==> src/rtl/bus_arbiter.sv <==
`default_nettype none
// ============================================================================
// Module   : bus_arbiter
// Purpose  : Round-robin owner selection for a shared serial bus, with a
//            mandatory idle turnaround between owners. Optional macro
//            BUS_ARB_TIMEOUT_EN revokes a grant that never asserts UTIL.
// Revision : 1.0 - initial release
// ============================================================================
module bus_arbiter #(
  parameter int NUM_MASTERS = 2,
  parameter int TIMEOUT     = 8
) (
  input  logic                           CLK,
  input  logic                           RST,
  input  logic [NUM_MASTERS-1:0]         M_REQ,
  input  logic [NUM_MASTERS-1:0]         M_UTIL,
  input  logic [NUM_MASTERS-1:0]         M_DONE,
  input  logic [NUM_MASTERS-1:0]         M_RW,
  input  logic [NUM_MASTERS-1:0]         M_BUS_OUT,
  output logic [NUM_MASTERS-1:0]         B_GRANT,
  output logic                           S_BUS_OUT,
  output logic                           S_RW,
  output logic                           S_UTIL,
  output logic                           BUS_BUSY,
  output logic [$clog2(NUM_MASTERS)-1:0] OWNER_ID
`ifdef BUS_ARB_TIMEOUT_EN
  ,
  output logic                           ARB_TIMEOUT
`endif
);

  localparam int            OW      = $clog2(NUM_MASTERS);
  localparam logic [OW-1:0] LAST_ID = OW'(NUM_MASTERS - 1);

  typedef enum logic [1:0] {
    ST_IDLE  = 2'd0,
    ST_ARMED = 2'd1,
    ST_BUSY  = 2'd2,
    ST_TURN  = 2'd3
  } state_t;

  state_t                 state_q, state_d;
  logic [NUM_MASTERS-1:0] grant_q, grant_d;
  logic [OW-1:0]          owner_q, owner_d;
  logic                   busy_q,  busy_d;
  logic [OW-1:0]          sel;
  logic                   sel_found;

`ifdef BUS_ARB_TIMEOUT_EN
  localparam logic [7:0] CNT_LAST = 8'(TIMEOUT - 1);
  logic [7:0] cnt_q, cnt_d;
  logic       timeout_q, timeout_d;
`endif

  // Scan starting just after the last owner so it gets lowest priority.
  always_comb begin
    sel       = owner_q;
    sel_found = 1'b0;
    for (int i = 1; i <= NUM_MASTERS; i++) begin
      if (!sel_found && M_REQ[(int'(owner_q) + i) % NUM_MASTERS]) begin
        sel_found = 1'b1;
        sel       = OW'((int'(owner_q) + i) % NUM_MASTERS);
      end
    end
  end

  always_comb begin
    state_d = state_q;
    grant_d = grant_q;
    owner_d = owner_q;
    busy_d  = busy_q;
`ifdef BUS_ARB_TIMEOUT_EN
    cnt_d     = cnt_q;
    timeout_d = 1'b0;
`endif
    case (state_q)
      ST_IDLE: begin
        if (sel_found) begin
          state_d      = ST_ARMED;
          grant_d      = '0;
          grant_d[sel] = 1'b1;
          owner_d      = sel;
          busy_d       = 1'b1;
`ifdef BUS_ARB_TIMEOUT_EN
          cnt_d        = 8'd0;
`endif
        end
      end
      ST_ARMED: begin
        // A request drop outranks UTIL arriving in the same cycle.
        if (!M_REQ[owner_q]) begin
          state_d = ST_TURN;
          grant_d = '0;
          busy_d  = 1'b0;
        end else if (M_UTIL[owner_q]) begin
          state_d = ST_BUSY;
        end
`ifdef BUS_ARB_TIMEOUT_EN
        else if (cnt_q == CNT_LAST) begin
          state_d   = ST_TURN;
          grant_d   = '0;
          busy_d    = 1'b0;
          timeout_d = 1'b1;
        end else begin
          cnt_d = cnt_q + 8'd1;
        end
`endif
      end
      ST_BUSY: begin
        // DONE is only honoured here so a stale level from the previous
        // transaction cannot end the next one before UTIL rises.
        if (M_DONE[owner_q] || !M_REQ[owner_q]) begin
          state_d = ST_TURN;
          grant_d = '0;
          busy_d  = 1'b0;
        end
      end
      ST_TURN: begin
        state_d = ST_IDLE;
      end
      default: begin
        state_d = ST_IDLE;
        grant_d = '0;
        busy_d  = 1'b0;
      end
    endcase
  end

  always_ff @(posedge CLK or posedge RST) begin
    if (RST) begin
      state_q <= ST_IDLE;
      grant_q <= '0;
      owner_q <= LAST_ID;
      busy_q  <= 1'b0;
    end else begin
      state_q <= state_d;
      grant_q <= grant_d;
      owner_q <= owner_d;
      busy_q  <= busy_d;
    end
  end

`ifdef BUS_ARB_TIMEOUT_EN
  always_ff @(posedge CLK or posedge RST) begin
    if (RST) begin
      cnt_q     <= 8'd0;
      timeout_q <= 1'b0;
    end else begin
      cnt_q     <= cnt_d;
      timeout_q <= timeout_d;
    end
  end

  assign ARB_TIMEOUT = timeout_q;
`endif

  assign B_GRANT   = grant_q;
  assign BUS_BUSY  = busy_q;
  assign OWNER_ID  = owner_q;
  assign S_BUS_OUT = busy_q & M_BUS_OUT[owner_q];
  assign S_RW      = busy_q & M_RW[owner_q];
  assign S_UTIL    = busy_q & M_UTIL[owner_q];

endmodule
`default_nettype wire

==> config.mk <==
export PLATFORM = asap7
export DESIGN_NAME = bus_arbiter
export DESIGN_NICKNAME = d
export VERILOG_FILES = /design/src/rtl/bus_arbiter.sv
export SDC_FILE = /design/constraint.sdc
export NUM_CORES = 1
export LEC_CHECK = 0
export ABC_AREA = 1
export BUFFER_PORTS_ARGS = -buffer_cell BUFx2_ASAP7_75t_R
export CORE_MARGIN = 1.2
export CORE_UTILIZATION = 46
export CORNER = WC
export CTS_CLUSTER_SIZE = 30
export DETAILED_ROUTE_END_ITERATION = 6
export PLACE_DENSITY_LB_ADDON = 0.12
export SLEW_MARGIN = 5
export SYNTH_ARGS = -nofsm -noshare
export SYNTH_HDL_FRONTEND = slang
export SYNTH_SLANG_ARGS = --single-unit
==> constraint.sdc <==
# times in ps, capacitances in fF
create_clock -name CLK -period 314 [get_ports CLK]
set_input_delay 31.4 -clock CLK [delete_from_list [all_inputs] [get_ports CLK]]
set_output_delay 31.4 -clock CLK [all_outputs]
set_load 2 [all_outputs]
==> asap7_excerpts/config.mk <==
# From asap7/config.mk (excerpt)
# The design's config.mk overrides what is set with ?=.
export DONT_USE_CELLS          = *x1p*_ASAP7* *xp*_ASAP7*
export DONT_USE_CELLS          += SDF* ICG*
export IO_PLACER_H             ?= M4
export IO_PLACER_V             ?= M5
export PLACE_DENSITY ?= 0.60
export MIN_ROUTING_LAYER       ?= M2
export MIN_CLK_ROUTING_LAYER   ?= M4
export MAX_ROUTING_LAYER       ?= M7
==> asap7_excerpts/tech.lef <==
# From asap7/lef/asap7_tech_1x_201209.lef (excerpt)
LAYER M2
  TYPE ROUTING ;
  DIRECTION HORIZONTAL ;
  WIDTH 0.018 ;
  PITCH 0.045 0.036 ;
END M2
LAYER M3
  TYPE ROUTING ;
  DIRECTION VERTICAL ;
  PITCH 0.036 ;
  WIDTH 0.018 ;
END M3
LAYER M4
  TYPE ROUTING ;
  DIRECTION HORIZONTAL ;
  PITCH 0.048 ;
  WIDTH 0.024 ;
END M4
LAYER M5
  TYPE ROUTING ;
  DIRECTION VERTICAL ;
  PITCH 0.048 ;
  WIDTH 0.024 ;
END M5
LAYER M6
  TYPE ROUTING ;
  DIRECTION HORIZONTAL ;
  PITCH 0.064 ;
  WIDTH 0.032 ;
END M6
LAYER M7
  TYPE ROUTING ;
  DIRECTION VERTICAL ;
  PITCH 0.064 ;
  WIDTH 0.032 ;
  TYPE ROUTING ;
  DIRECTION VERTICAL ;
END M7
# From asap7/lef/asap7sc7p5t_28_R_1x_220121a.lef (excerpt)
SITE asap7sc7p5t
  CLASS CORE ;
  SIZE 0.054 BY 0.270 ;
END asap7sc7p5t
==> asap7_excerpts/setRC.tcl <==
# From asap7/setRC.tcl (excerpt)
# Resistance in kohm and capacitance in fF, per um of wire. Final timing uses extracted values instead.
set_layer_rc -layer M2 -resistance 4.62311E-02 -capacitance 1.84542E-01
set_layer_rc -layer M3 -resistance 3.63251E-02 -capacitance 1.53955E-01
set_layer_rc -layer M4 -resistance 2.03083E-02 -capacitance 1.89434E-01
set_layer_rc -layer M5 -resistance 1.93005E-02 -capacitance 1.71593E-01
set_layer_rc -layer M6 -resistance 1.18619E-02 -capacitance 1.76146E-01
set_layer_rc -layer M7 -resistance 1.25311E-02 -capacitance 1.47030E-01
set_wire_rc -signal -resistance 3.23151E-02 -capacitance 1.73323E-01
set_wire_rc -clock -resistance 5.13971E-02 -capacitance 1.44549E-01
==> asap7_excerpts/cells.lib <==
/* An excerpt, not the whole library; the values are those that the flow read. It holds, for a
   selection of cell families, the type with the most instances after synthesis of the first run.
   Some cells of the worst setup path after synthesis of the first run are included. Delay tables
   are given for some arcs of that path, cut to the rows and columns near its slews and loads. Where
   several tables fit an arc's edges, the slowest sets its delay; tables that set no delay on this
   path are left out. Units and nominal conditions, the same in each file, are given once. Other
   cells, attributes and tables are omitted. */
/* asap7/lib/NLDM/asap7sc7p5t_AO_RVT_SS_nldm_211120.lib.gz */
library (asap7sc7p5t_AO_RVT_SS_nldm_211120) {
  delay_model : table_lookup;
  capacitive_load_unit (1,ff);
  leakage_power_unit : "1pW";
  time_unit : "1ps";
  voltage_unit : "1V";
  input_threshold_pct_fall : 50;
  input_threshold_pct_rise : 50;
  nom_temperature : 100;
  nom_voltage : 0.63;
  output_threshold_pct_fall : 50;
  output_threshold_pct_rise : 50;
  slew_lower_threshold_pct_fall : 10;
  slew_lower_threshold_pct_rise : 10;
  slew_upper_threshold_pct_fall : 90;
  slew_upper_threshold_pct_rise : 90;
  operating_conditions (PVT_0P63V_100C) {
    process : 1;
    temperature : 100;
    voltage : 0.63;
  }
  lu_table_template (delay_template_7x7_x1) {
    variable_1 : input_net_transition;
    variable_2 : total_output_net_capacitance;
  }
  cell (AOI21x1_ASAP7_75t_R) {
    area : 0.11664;
    pin (Y) {
      direction : output;
      function : "(!A1 * !B) + (!A2 * !B)";
      max_capacitance : 23.04;
      timing () {
        related_pin : "B";
        timing_sense : negative_unate;
        timing_type : combinational;
        when : "(A1 * !A2)";
        cell_rise (delay_template_7x7_x1) {
          index_1 ("20, 40, 80");
          index_2 ("0.72, 1.44, 2.88");
          values ( \
            "19.4792, 24.1901, 33.5064", \
            "24.5949, 30.3571, 39.7861", \
            "31.1011, 38.696, 51.1951" \
          );
        }
      }
    }
    pin (A1) {
      direction : input;
      capacitance : 1.02945;
    }
    pin (A2) {
      direction : input;
      capacitance : 0.885352;
    }
    pin (B) {
      direction : input;
      capacitance : 1.06635;
    }
  }
}
/* asap7/lib/NLDM/asap7sc7p5t_INVBUF_RVT_SS_nldm_220122.lib.gz */
library (asap7sc7p5t_INVBUF_RVT_SS_nldm_211120) {
  lu_table_template (delay_template_7x7_x1) {
    variable_1 : input_net_transition;
    variable_2 : total_output_net_capacitance;
  }
  cell (INVx1_ASAP7_75t_R) {
    area : 0.04374;
    leakage_power () {
      value : 707.158;
    }
    pin (Y) {
      direction : output;
      function : "!A";
      max_capacitance : 46.08;
    }
    pin (A) {
      direction : input;
      capacitance : 0.578766;
    }
  }
  cell (INVx4_ASAP7_75t_R) {
    area : 0.08748;
    pin (Y) {
      direction : output;
      function : "!A";
      max_capacitance : 184.32;
      timing () {
        related_pin : "A";
        timing_sense : negative_unate;
        timing_type : combinational;
        cell_rise (delay_template_7x7_x1) {
          index_1 ("20, 40");
          index_2 ("2.88, 5.76");
          values ( \
            "14.5135, 19.4828", \
            "19.2144, 26.0585" \
          );
        }
      }
    }
    pin (A) {
      direction : input;
      capacitance : 2.17094;
    }
  }
}
/* asap7/lib/NLDM/asap7sc7p5t_OA_RVT_SS_nldm_211120.lib.gz */
library (asap7sc7p5t_OA_RVT_SS_nldm_211120) {
  lu_table_template (delay_template_7x7_x1) {
    variable_1 : input_net_transition;
    variable_2 : total_output_net_capacitance;
  }
  cell (OAI21x1_ASAP7_75t_R) {
    area : 0.11664;
    leakage_power () {
      value : 1909.21;
    }
    pin (Y) {
      direction : output;
      function : "(!A1 * !A2) + (!B)";
      max_capacitance : 46.08;
      timing () {
        related_pin : "A1";
        timing_sense : negative_unate;
        timing_type : combinational;
        cell_fall (delay_template_7x7_x1) {
          index_1 ("10, 20, 40, 80");
          index_2 ("1.44, 2.88, 5.76");
          values ( \
            "15.3365, 21.7456, 34.3535", \
            "17.9204, 24.3574, 37.0268", \
            "22.0894, 29.4123, 42.3568", \
            "28.4098, 37.3755, 52.2025" \
          );
        }
      }
    }
    pin (A1) {
      direction : input;
      capacitance : 1.02824;
    }
    pin (A2) {
      direction : input;
      capacitance : 0.874367;
    }
    pin (B) {
      direction : input;
      capacitance : 1.16756;
    }
  }
}
/* asap7/lib/NLDM/asap7sc7p5t_SEQ_RVT_SS_nldm_220123.lib */
library (asap7sc7p5t_SEQ_RVT_SS_nldm_220123) {
  lu_table_template (delay_template_7x7) {
    variable_1 : input_net_transition;
    variable_2 : total_output_net_capacitance;
  }
  cell (DFFASRHQNx1_ASAP7_75t_R) {
    area : 0.37908;
    leakage_power () {
      value : 4004.39;
    }
    pin (QN) {
      direction : output;
      function : "IQN";
      max_capacitance : 46.08;
      timing () {
        related_pin : "CLK";
        timing_sense : non_unate;
        timing_type : rising_edge;
        cell_fall (delay_template_7x7) {
          index_1 ("5, 10, 20");
          index_2 ("1.44, 2.88, 5.76");
          values ( \
            "89.6984, 103.894, 124.444", \
            "91.5516, 105.75, 126.286", \
            "95.2297, 109.433, 129.978" \
          );
        }
      }
    }
    pin (CLK) {
      direction : input;
      capacitance : 0.433982;
    }
    pin (D) {
      direction : input;
      capacitance : 0.527811;
    }
    pin (RESETN) {
      direction : input;
      capacitance : 0.704025;
    }
    pin (SETN) {
      direction : input;
      capacitance : 1.02641;
    }
    ff (IQN,IQNN) {
      clear : "!SETN";
      clocked_on : "CLK";
      next_state : "!D";
      preset : "!RESETN";
    }
  }
}
/* asap7/lib/NLDM/asap7sc7p5t_SIMPLE_RVT_SS_nldm_211120.lib.gz */
library (asap7sc7p5t_SIMPLE_RVT_SS_nldm_211120) {
  lu_table_template (delay_template_7x7_x1) {
    variable_1 : input_net_transition;
    variable_2 : total_output_net_capacitance;
  }
  cell (NAND2x1_ASAP7_75t_R) {
    area : 0.08748;
    leakage_power () {
      value : 1019.9;
    }
    pin (Y) {
      direction : output;
      function : "(!A) + (!B)";
      max_capacitance : 46.08;
      timing () {
        related_pin : "B";
        timing_sense : negative_unate;
        timing_type : combinational;
        cell_fall (delay_template_7x7_x1) {
          index_1 ("40, 80, 160");
          index_2 ("1.44, 2.88");
          values ( \
            "22.6604, 30.5918", \
            "29.4689, 40.4363", \
            "38.0318, 53.0942" \
          );
        }
      }
    }
    pin (A) {
      direction : input;
      capacitance : 0.924899;
    }
    pin (B) {
      direction : input;
      capacitance : 0.924444;
    }
  }
  cell (NOR2x1_ASAP7_75t_R) {
    area : 0.08748;
    leakage_power () {
      value : 1352.53;
    }
    pin (Y) {
      direction : output;
      function : "(!A * !B)";
      max_capacitance : 46.08;
    }
    pin (A) {
      direction : input;
      capacitance : 0.940205;
    }
    pin (B) {
      direction : input;
      capacitance : 0.955654;
    }
  }
  cell (NOR2x2_ASAP7_75t_R) {
    area : 0.1458;
    pin (Y) {
      direction : output;
      function : "(!A * !B)";
      max_capacitance : 92.16;
      timing () {
        related_pin : "B";
        timing_sense : negative_unate;
        timing_type : combinational;
        cell_fall (delay_template_7x7_x1) {
          index_1 ("40, 80");
          index_2 ("2.88, 5.76");
          values ( \
            "25.9905, 34.0992", \
            "35.3628, 46.5631" \
          );
        }
      }
    }
    pin (A) {
      direction : input;
      capacitance : 1.81013;
    }
    pin (B) {
      direction : input;
      capacitance : 1.92722;
    }
  }
}
-- The excerpt's cells in the synthesized netlist of the first run
- instances and area (library cell ; number ; total area (um2)):
    INVx1 ; 10 ; 0.437
    NAND2x1 ; 8 ; 0.700
    NOR2x1 ; 8 ; 0.700
    DFFASRHQNx1 ; 6 ; 2.274
    OAI21x1 ; 6 ; 0.700
    AOI21x1 ; 4 ; 0.467
    NOR2x2 ; 1 ; 0.146
    INVx4 ; 1 ; 0.087
    other types (11) ; 23 ; 2.726
    all cells ; 67 ; 8.238

-- Cell delays on the worst setup path before layout of the first run
Ideal clock, no wire load.
- path kind: register to register
- clock arrival at the launching flip-flop: 0.0 ps
- arcs (library cell ; timing arc ; transitions ; input transition (ps) ; fanout ; output load (fF) ; arc delay (ps) ; output arrival (ps)):
    DFFASRHQNx1 ; CLK->QN ; rise->fall ; 0.0 ; 4 ; 3.35 ; 105.4 ; 105.4
    INVx1 ; A->Y ; fall->rise ; 64.5 ; 2 ; 1.88 ; 36.2 ; 141.6
    NAND2x1 ; B->Y ; rise->fall ; 43.9 ; 2 ; 1.99 ; 26.5 ; 168.1
    AOI21x1 ; B->Y ; fall->rise ; 32.9 ; 2 ; 2.85 ; 37.4 ; 205.4
    NOR2x2 ; B->Y ; rise->fall ; 53.5 ; 2 ; 3.30 ; 30.5 ; 235.9
    INVx4 ; A->Y ; fall->rise ; 30.9 ; 4 ; 4.11 ; 19.6 ; 255.6
    OAI21x1 ; A1->Y ; rise->fall ; 23.1 ; 1 ; 1.73 ; 19.9 ; 275.5
    NAND2x2 ; A->Y ; fall->rise ; 31.8 ; 1 ; 0.53 ; 20.8 ; 296.3
- arrival time: 296.3 ps
- data required time: 278.1 ps
- setup slack: -18.2 ps

==> results.yml, run 1 <==
run_status:
  status: "complete, but fails checks"
  violations: "negative setup slack"
clocking:
  clock_path_buffers: 2
  cts_tree: "built"
  clk_pin_slew_ps: 22
  insertion_delay_ps: 53
  numCtsBuffers: 3
  clock_sinks: 6
  htree_levels: 1
  cts-root-buf: "BUFx2"
timing:
  setup_viol: 8
  period_minus_slack_ps: 335.8
  slew_viol_final: 0
  finalHoldViolCount: 0
  relSlewSlack_pct: 72.37
  grt_setup_unrepaired: "true"
  fin_ws_ps: -21.76
  fin_crit_sh_pct: 106.9
  skew_ps: 3.515
  max_freq_mhz: 2978
  tightest_slew_ps: 88.42
  finalHoldWorstSlack_ps: 20.49
routing:
  drt_iter0_drc: 7
  routed_wl_um: 167
  route.m3.wl_um: 82
  m2_length_um: 59
  drc: 0
  drtPass1Iterations: 2
  via_count: 658
  drtAntennaViolNets: 0
  wl_per_cell_um: 1.228
  wl_m4_um: 16
  via_per_inst: 4.838
worst_hold_path:
  min_path_type: "input port to asynchronous set/reset pin"
yosys:
  syn_inst: 67
  yosysWarnings: 1
  syn_avg_cell_area_sq_um: 0.1230
  synth_cell_type_count: 19
  seq_area_frac_synth_pct: 27.61
  syn_area_sq_um: 8.238
  ys_ff_latch: 6
place:
  hpwl_um: 136.3
  place_congestion: 0.4896
  numPlacedInstances: 127
  port_buffers: 18
die:
  io_pins: 19
  die_h_um: 6.631
  coreArea_sq_um: 16.84
  die_area_sq_um: 43.97
  die_x_um: 6.631
  std_cell_rows: 15
  start_util_pct: 48.92
finish:
  diodes: 0
  final_cell_mix: "BUFx2 (23), INVx1 (9), NOR2x1 (8), NAND2x2 (8)"
  regArea_sq_um: 2.274
  nets: 120
  n_fill_cell: 80
  stdcell_count: 136
  final_common_cell: "BUFx2"
  area_growth_pct: 53.27
  drive_gt1_share_pct: 55.66
  multiInputGateArea_sq_um: 5.001
grt:
  grt.total_usage_pct: 5.261
  grt_pass1_wl_um: 286
  gr-total-overflow: 0
  grt_pass1_vias: 671
  grt_start_max_net_pins: 7
power_and_ir_drop:
  powerDensity_nw_per_um2: 15930
  p_leak_nw: 149.2
  peakVddDrop_mv: 4.954
setup_path:
  crit_type: "register to output port"
  cp_data_required_time_ps: 283
  crit_path_max_fanout: 6
  worstSetupEndpointType: "output port"
  reg2regPathDepth: 8
  startpoint_type: "register"
  crit_arrival_ps: 304
job:
  maxCapViolations: 0
-- registers in the layout (all words and copies together), names as in the netlist --
register and cells:
B_GRANT 2, state_q 2, BUS_BUSY 1, OWNER_ID 1
-- cell type report --
type | count | share of cell area, %
Tie cell | 6 | 2.079
Clock buffer | 3 | 1.732
Inverter | 15 | 7.159
Multi-Input combinational cell | 44 | 39.61
Timing Repair Buffer | 32 | 24.48
Tap cell | 30 | 6.928
Sequential cell | 6 | 18.01
-- cell usage after synthesis (all sizes together) --
library cell,instances,area (sq um)
NOR2,9,0.8456
AOI21,4,0.4666
OA21,4,0.4082
NAND2,13,1.429
OR2,1,0.08748
AO31,1,0.2333
DFFASRHQN,6,2.274
AO21,2,0.1750
BUF,1,0.2624
NAND3,1,0.1604
TIEHI,1,0.04374
INV,15,0.8894
OAI21,6,0.6998
AND2,3,0.2624
-- kinds of logic after synthesis --
kind of cell	Yosys count	synth area share, %
AO/OA/AOI/OAI	17	24.07
buffers and inverters	16	13.98
AND/OR/NAND/NOR	27	33.81
other	1	0.5310
flip-flops	6	27.61
-- where the power goes --
group	total [mW]	leakage (nW)	switching, mW	internal, mW
Combinational	0.150	133	0.0770	0.0732
Clock	0.0141	2.83	0.00652	0.00755
Sequential	0.0367	13.6	0.00666	0.0301
-- repair_timing --
item,CTS,global route
pin swaps,12,9
hold endpoints to repair,5,0
setup endpoints to repair,8,8
gates resized for setup,12,4
setup buffers,3,2
hold buffers,1,0
-- worst max-delay path, cell delays in order (launching register included) --
cell and delay [ps]:
DFFASRHQNx1 93, BUFx6f 45, AND2x4 33, AOI21x1 26, NOR2x1 20, BUFx3 33
-- stage by stage --
step | utilization (%) | power [mW] | setup TNS [ps] | area [sq um] | worst slack (ps)
after global placement | 65.89 | 0.1602 | -33.61 | 11.10 | -11.63
after detailed placement | 65.89 | 0.1611 | -42.36 | 11.10 | -12.33
after CTS | 73.16 | 0.1958 | -132.3 | 12.32 | -26.60
after global routing | 74.98 | 0.2107 | -193.2 | 12.63 | -30.12
after floorplan | - | 0.1361 | -46.24 | 8.456 | -15.57
final | 74.98 | 0.2012 | -125.5 | 12.63 | -21.76
-- routing by layer --
metal / track usage [%] / share of wire (%) / up-vias
M7: 0 / 0 / -
M6: 0 / 0 / 0
M5: 2.823 / 5.4 / 0
M4: 2.742 / 9.6 / 6
M3: 10.21 / 49 / 28
M2: 10.17 / 35 / 349
M1: - / - / 275
-- final timing paths --
kind                            slack [ps]                     end                    from
worst min-delay path                    20    BUS_BUSY$_DFFE_PP0P_                     RST
worst max register to register         -20  state_q[0]$_DFFE_PP0P_    OWNER_ID$_DFFE_PP1P_
worst max-delay path                   -22                  S_UTIL    OWNER_ID$_DFFE_PP1P_
max in group asynchronous              240    OWNER_ID$_DFFE_PP1P_                     RST
min in group CLK                        42  state_q[1]$_DFFE_PP0P_               M_DONE[0]
worst min register to register          95  B_GRANT[1]$_DFFE_PP0P_  B_GRANT[1]$_DFFE_PP0P_
No activity file was read; power rests on OpenSTA's default activity.
==> run 2: changes to the inputs <==
==> constraint.sdc (replaced) <==
# times in ps, capacitances in fF
create_clock -name CLK -period 314 [get_ports CLK]
set_input_delay 31.4 -clock CLK [delete_from_list [all_inputs] [get_ports CLK]]
set_output_delay 31.4 -clock CLK [all_outputs]
set_load 1 [all_outputs]
==> run 2 against run 1 <==
Effect of this change:
- the run still ends with negative setup slack unresolved
- flip-flop and latch count unchanged
- global-route usage hardly changed
- via count increased by 2.0%
- count of clock-buffer cells in the layout did not move
- clock power rose by 3%
- largest cell class unchanged
==> results.yml, run 2 (same netlist as run 1, synthesis figures left out) <==
run_status:
  status: "complete, but fails checks"
  violations: "negative setup slack"
routing:
  via_per_inst: 4.934
  route.m3.wl_um: 75
  drtAntennaViolNets: 0
  m2_length_um: 60
  via_count: 671
  routed_wl_um: 165
  drc: 0
  wl_per_cell_um: 1.213
  drtPass1Iterations: 2
  drt_iter0_drc: 11
  wl_m4_um: 15
setup_path:
  crit_slowest_cell: "DFFASRHQNx1"
  r2r_start: "OWNER_ID$_DFFE_PP1P_"
  worstSetupEndpointType: "register"
  path_cells: "BUFx6f -> BUFx6f -> NAND2x2 -> INVx1 -> OAI21x1 -> OAI21x1 -> OAI21x1 -> NAND2x2"
  crit_arrival_ps: 358
  startpoint: "OWNER_ID$_DFFE_PP1P_"
  reg2reg_to: "B_GRANT[0]$_DFFE_PP0P_"
  critPathTopFamily: "compound AO/OA/AOI/OAI gates"
  cp_common_cell: "OAI21x1"
  max_stage_delay_ps: 88
  crit_type: "register to register"
  cp_data_required_time_ps: 337
  reg2regPathDepth: 8
  worst-path-buf-inv: 3
  startpoint_type: "register"
  r2r_slack_ps: -22
  crit_path_max_fanout: 7
timing:
  period_minus_slack_ps: 335.5
  fin_tns_setup_ps: -126.0
  max_freq_mhz: 2981
  grt_setup_unrepaired: "true"
  fin_crit_sh_pct: 106.9
  tightest_slew_ps: 87.31
  relSlewSlack_pct: 72.72
  finalHoldWorstSlack_ps: 18.14
  setup_viol: 8
  skew_ps: 3.925
  finalHoldViolCount: 0
  slew_viol_final: 0
  fin_ws_ps: -21.51
power_and_ir_drop:
  p_leak_nw: 138.5
  powerDensity_nw_per_um2: 15400
  peakVddDrop_mv: 4.231
job:
  maxCapViolations: 0
grt:
  grt_start_max_net_pins: 8
  use_m3_pct: 10.14
  grt_pass1_vias: 657
  gr-total-overflow: 0
  grt_pass1_wl_um: 285
  grt.total_usage_pct: 5.295
  grt_most_used_layer: "M2"
  grt_util_m4_pct: 2.449
  grt.m2_usage_pct: 10.34
clocking:
  clock_path_buffers: 2
  clock_sinks: 6
  insertion_delay_ps: 55
  clk_pin_slew_ps: 23
  cts_tree: "built"
  numCtsBuffers: 3
  cts-root-buf: "BUFx2"
  htree_levels: 1
finish:
  n_fill_cell: 89
  diodes: 0
  final_area_sq_um: 12.20
  nets: 120
  drive_gt1_share_pct: 52.83
  final_common_cell: "BUFx2"
  area_growth_pct: 48.14
  regArea_sq_um: 2.274
  multiInputGateArea_sq_um: 4.884
  final_cell_mix: "BUFx2 (23), INVx1 (10), BUFx3 (9)"
die:
  start_util_pct: 48.92
  die_x_um: 6.631
  die_h_um: 6.631
  io_pins: 19
  coreArea_sq_um: 16.84
  die_area_sq_um: 43.97
  std_cell_rows: 15
worst_hold_path:
  min_path_type: "input port to asynchronous set/reset pin"
place:
  place_congestion: 0.4896
  place_area_sq_um: 11.10
  port_buffers: 18
  hpwl_um: 136.3
==> run 2: layout make-up <==
class / count / area share (%)
Timing Repair Buffer: 32 / 22.94
Inverter: 15 / 7.288
Clock buffer: 3 / 1.792
Tap cell: 30 / 7.168
Multi-Input combinational cell: 44 / 40.02
Sequential cell: 6 / 18.64
Tie cell: 6 / 2.151
==> run 2: worst register-to-register path, stage delays in order (launching register included) <==
cell and delay [ps]:
DFFASRHQNx1 88, BUFx6f 42, BUFx6f 32, NAND2x2 15
INVx1 17, OAI21x1 20, OAI21x1 41, OAI21x1 31
NAND2x2 19
==> run 2: worst max-delay path by stage <==
stage | end | slack (ps) | depth (start not counted)
floorplan | B_GRANT[0]$_DFFE_PP0P_ | -16 | 7
global placement | B_GRANT[0]$_DFFE_PP0P_ | -12 | 8
detailed placement | B_GRANT[0]$_DFFE_PP0P_ | -12 | 8
CTS | B_GRANT[0]$_DFFE_PP0P_ | -24 | 8
global route | B_GRANT[0]$_DFFE_PP0P_ | -34 | 8
finish | B_GRANT[0]$_DFFE_PP0P_ | -22 | 8
==> run 2: repair_timing <==
item	in CTS	in global routing
pin swaps	4	4
setup buffers	3	2
hold buffers	1	0
setup endpoints to repair	8	9
gates resized for setup	8	1
hold endpoints to repair	5	0
==> run 2: report_power, final <==
| group | internal [mW] | total (mW) | switching, mW |
|---|---|---|---|
| clock | 0.00755 | 0.0145 | 0.00696 |
| sequential | 0.0301 | 0.0368 | 0.00671 |
| combinational | 0.0661 | 0.137 | 0.0705 |
| total | 0.104 | 0.188 | 0.0841 |
==> run 2: metrics by stage <==
step | cells | util [%] | power [mW] | setup WS (ps)
after CTS | 134 | 71.17 | 0.1849 | -24.32
after detailed placement | 127 | 65.89 | 0.1577 | -12.33
after floorplan | 72 | - | 0.1327 | -15.57
final | 136 | 72.47 | 0.1879 | -21.51
after global placement | 127 | 65.89 | 0.1568 | -11.63
after global routing | 136 | 72.47 | 0.1976 | -33.63
==> run 2: layer usage <==
metal | share of wire, % | vias to the layer above
M1 | - | 275
M2 | 36 | 356
M3 | 45 | 30
M4 | 9.1 | 10
M5 | 7.9 | 0
M6 | 0 | 0
M7 | 0 | -
==> run 3: changes to the inputs <==
--- a/config.mk
+++ b/config.mk
@@ -7,8 +7,10 @@
 export LEC_CHECK = 0
 export ABC_AREA = 1
 export BUFFER_PORTS_ARGS = -buffer_cell BUFx2_ASAP7_75t_R
-export CORE_MARGIN = 1.2
-export CORE_UTILIZATION = 46
+export CELL_PAD_IN_SITES_DETAIL_PLACEMENT = 1
+export CELL_PAD_IN_SITES_GLOBAL_PLACEMENT = 2
+export CORE_MARGIN = 2
+export CORE_UTILIZATION = 28
 export CORNER = WC
 export CTS_CLUSTER_SIZE = 30
 export DETAILED_ROUTE_END_ITERATION = 6
==> run 3 against run 2 <==
Effect of this change:
- the run still ends with negative setup slack unresolved
- first-iteration DRC count shrank 64%
- global-route usage shrank 2.5 points
- sequential power is essentially flat
- sequential share of layout area is essentially flat
- non-clock buffer count shrank 1
- fmax shrank 3.4%
- clock skew shrank 1.0 ps
- die area grew 100%
- utilization shrank 28 points
- wire length grew 7.9%
- final cell count grew 5.1%
- worst hold slack gained 2.0 ps
- critical endpoint is now S_UTIL
- largest power group unchanged
==> results.yml, run 3 (same netlist as run 1, synthesis figures left out) <==
timing:
  fin_crit_sh_pct: 110.6
  period_minus_slack_ps: 347.4
  grt_setup_unrepaired: "true"
  tightest_slew_ps: 88.70
  skew_ps: 2.881
  fin_ws_ps: -33.37
  slew_viol_final: 0
  relSlewSlack_pct: 72.28
  setup_viol: 8
  finalHoldViolCount: 0
  fin_tns_setup_ps: -200.4
  max_freq_mhz: 2879
  finalHoldWorstSlack_ps: 20.11
clocking:
  clk_pin_slew_ps: 20
  clock_path_buffers: 2
  cts_tree: "built"
  insertion_delay_ps: 53
  clock_sinks: 6
  cts-root-buf: "BUFx2"
  htree_levels: 1
  numCtsBuffers: 3
finish:
  final_common_cell: "BUFx2"
  post-route-util_pct: 44.39
  stdcell_count: 143
  drive_gt1_share_pct: 52.38
  final_cell_mix: "BUFx2 (25), INVx1 (10), NOR2x1 (8)"
  diodes: 0
  nets: 119
  area_growth_pct: 47.78
setup_path:
  max_stage_delay_ps: 92
  crit_path_max_fanout: 3
  worstSetupEndpointType: "output port"
  crit_arrival_ps: 316
  cp_common_cell: "BUFx6f"
  critPathTopFamily: "buffers and inverters"
  worst-path-buf-inv: 3
  cp_data_required_time_ps: 283
  crit_type: "register to output port"
  crit_slowest_cell: "DFFASRHQNx1"
  path_cells: "BUFx6f -> BUFx6f -> AND2x4 -> AOI21x1 -> NOR2x1 -> BUFx3"
  startpoint_type: "register"
routing:
  drtAntennaViolNets: 0
  via_per_inst: 4.217
  drt_iter0_drc: 4
  routed_wl_um: 178
  via_count: 603
  wl_per_cell_um: 1.245
  drtPass1Iterations: 2
  drc: 0
power_and_ir_drop:
  peakVddDrop_mv: 5.563
  p_leak_nw: 130.3
  powerDensity_nw_per_um2: 14900
  power.total_mw: 0.1815
die:
  die_x_um: 9.424
  std_cell_rows: 19
  die_h_um: 9.424
  start_util_pct: 30.04
  die_area_sq_um: 88.81
  coreArea_sq_um: 27.43
  io_pins: 19
run_status:
  violations: "negative setup slack"
  status: "complete, but fails checks"
grt:
  grt_pass1_wl_um: 307
  grt_pass1_vias: 638
  gr-total-overflow: 0
  grt_start_max_net_pins: 7
  grt.total_usage_pct: 2.812
worst_hold_path:
  min_path_type: "input port to asynchronous set/reset pin"
place:
  hpwl_um: 165.9
  port_buffers: 18
  numPlacedInstances: 135
  place_congestion: 0.4939
job:
  maxCapViolations: 0
run 3: cell type report:
cell class / count / area (sq um)
clock buffer: 3 / 0.2187
fill: 206 / 15.25
inverter: 15 / 0.8894
multi-input combinational: 44 / 4.884
sequential: 6 / 2.274
tap: 38 / 1.108
tie: 6 / 0.2624
timing repair buffer: 31 / 2.537
run 3: tightest hold or removal path, stage by stage:
cell	delay (ps)
BUFx2	23
BUFx2	26
INVx1	36
run 3: routing by layer:
metal	GRT usage, %	wire length [um]	vias up
M4	2.342	25	9
M5	1.953	11	0
M2	4.898	67	295
M6	0	0	0
M1	-	-	273
M3	4.824	74	26
M7	0	0	-
run 3: repair_timing:
action,CTS,global route
hold buffers,1,0
setup buffers,3,1
setup endpoints to repair,8,9
resized for setup,10,0
hold endpoints to repair,5,0
pin swaps,6,7
run 3: stage by stage:
stage               cell area [sq um]  worst slack, ps
CTS                             12.09           -38.63
floorplan                       8.456           -15.57
global route                    12.17           -47.75
global placement                11.30           -11.61
detailed placement              11.30           -14.73
finish                          12.17           -33.37
run 3: path summary, 6_finish.rpt:
kind / cells past startpoint / start / slack (ps) / end
max: 6 / OWNER_ID$_DFFE_PP1P_ / -33 / S_UTIL
max reg2reg: 7 / OWNER_ID$_DFFE_PP1P_ / -30 / B_GRANT[1]$_DFFE_PP0P_
max in group asynchronous: 3 / RST / 241 / OWNER_ID$_DFFE_PP1P_
min: 3 / RST / 20 / state_q[0]$_DFFE_PP0P_
min reg2reg: 3 / B_GRANT[0]$_DFFE_PP0P_ / 96 / B_GRANT[0]$_DFFE_PP0P_
min in group CLK: 5 / M_UTIL[1] / 55 / state_q[0]$_DFFE_PP0P_
run 3: report_power, final:
| group | leakage [nW] | switching, mW | internal (mW) |
|---|---|---|---|
| Clock | 2.83 | 0.00634 | 0.00753 |
| Sequential | 13.6 | 0.00670 | 0.0301 |
| Combinational | 114 | 0.0692 | 0.0615 |
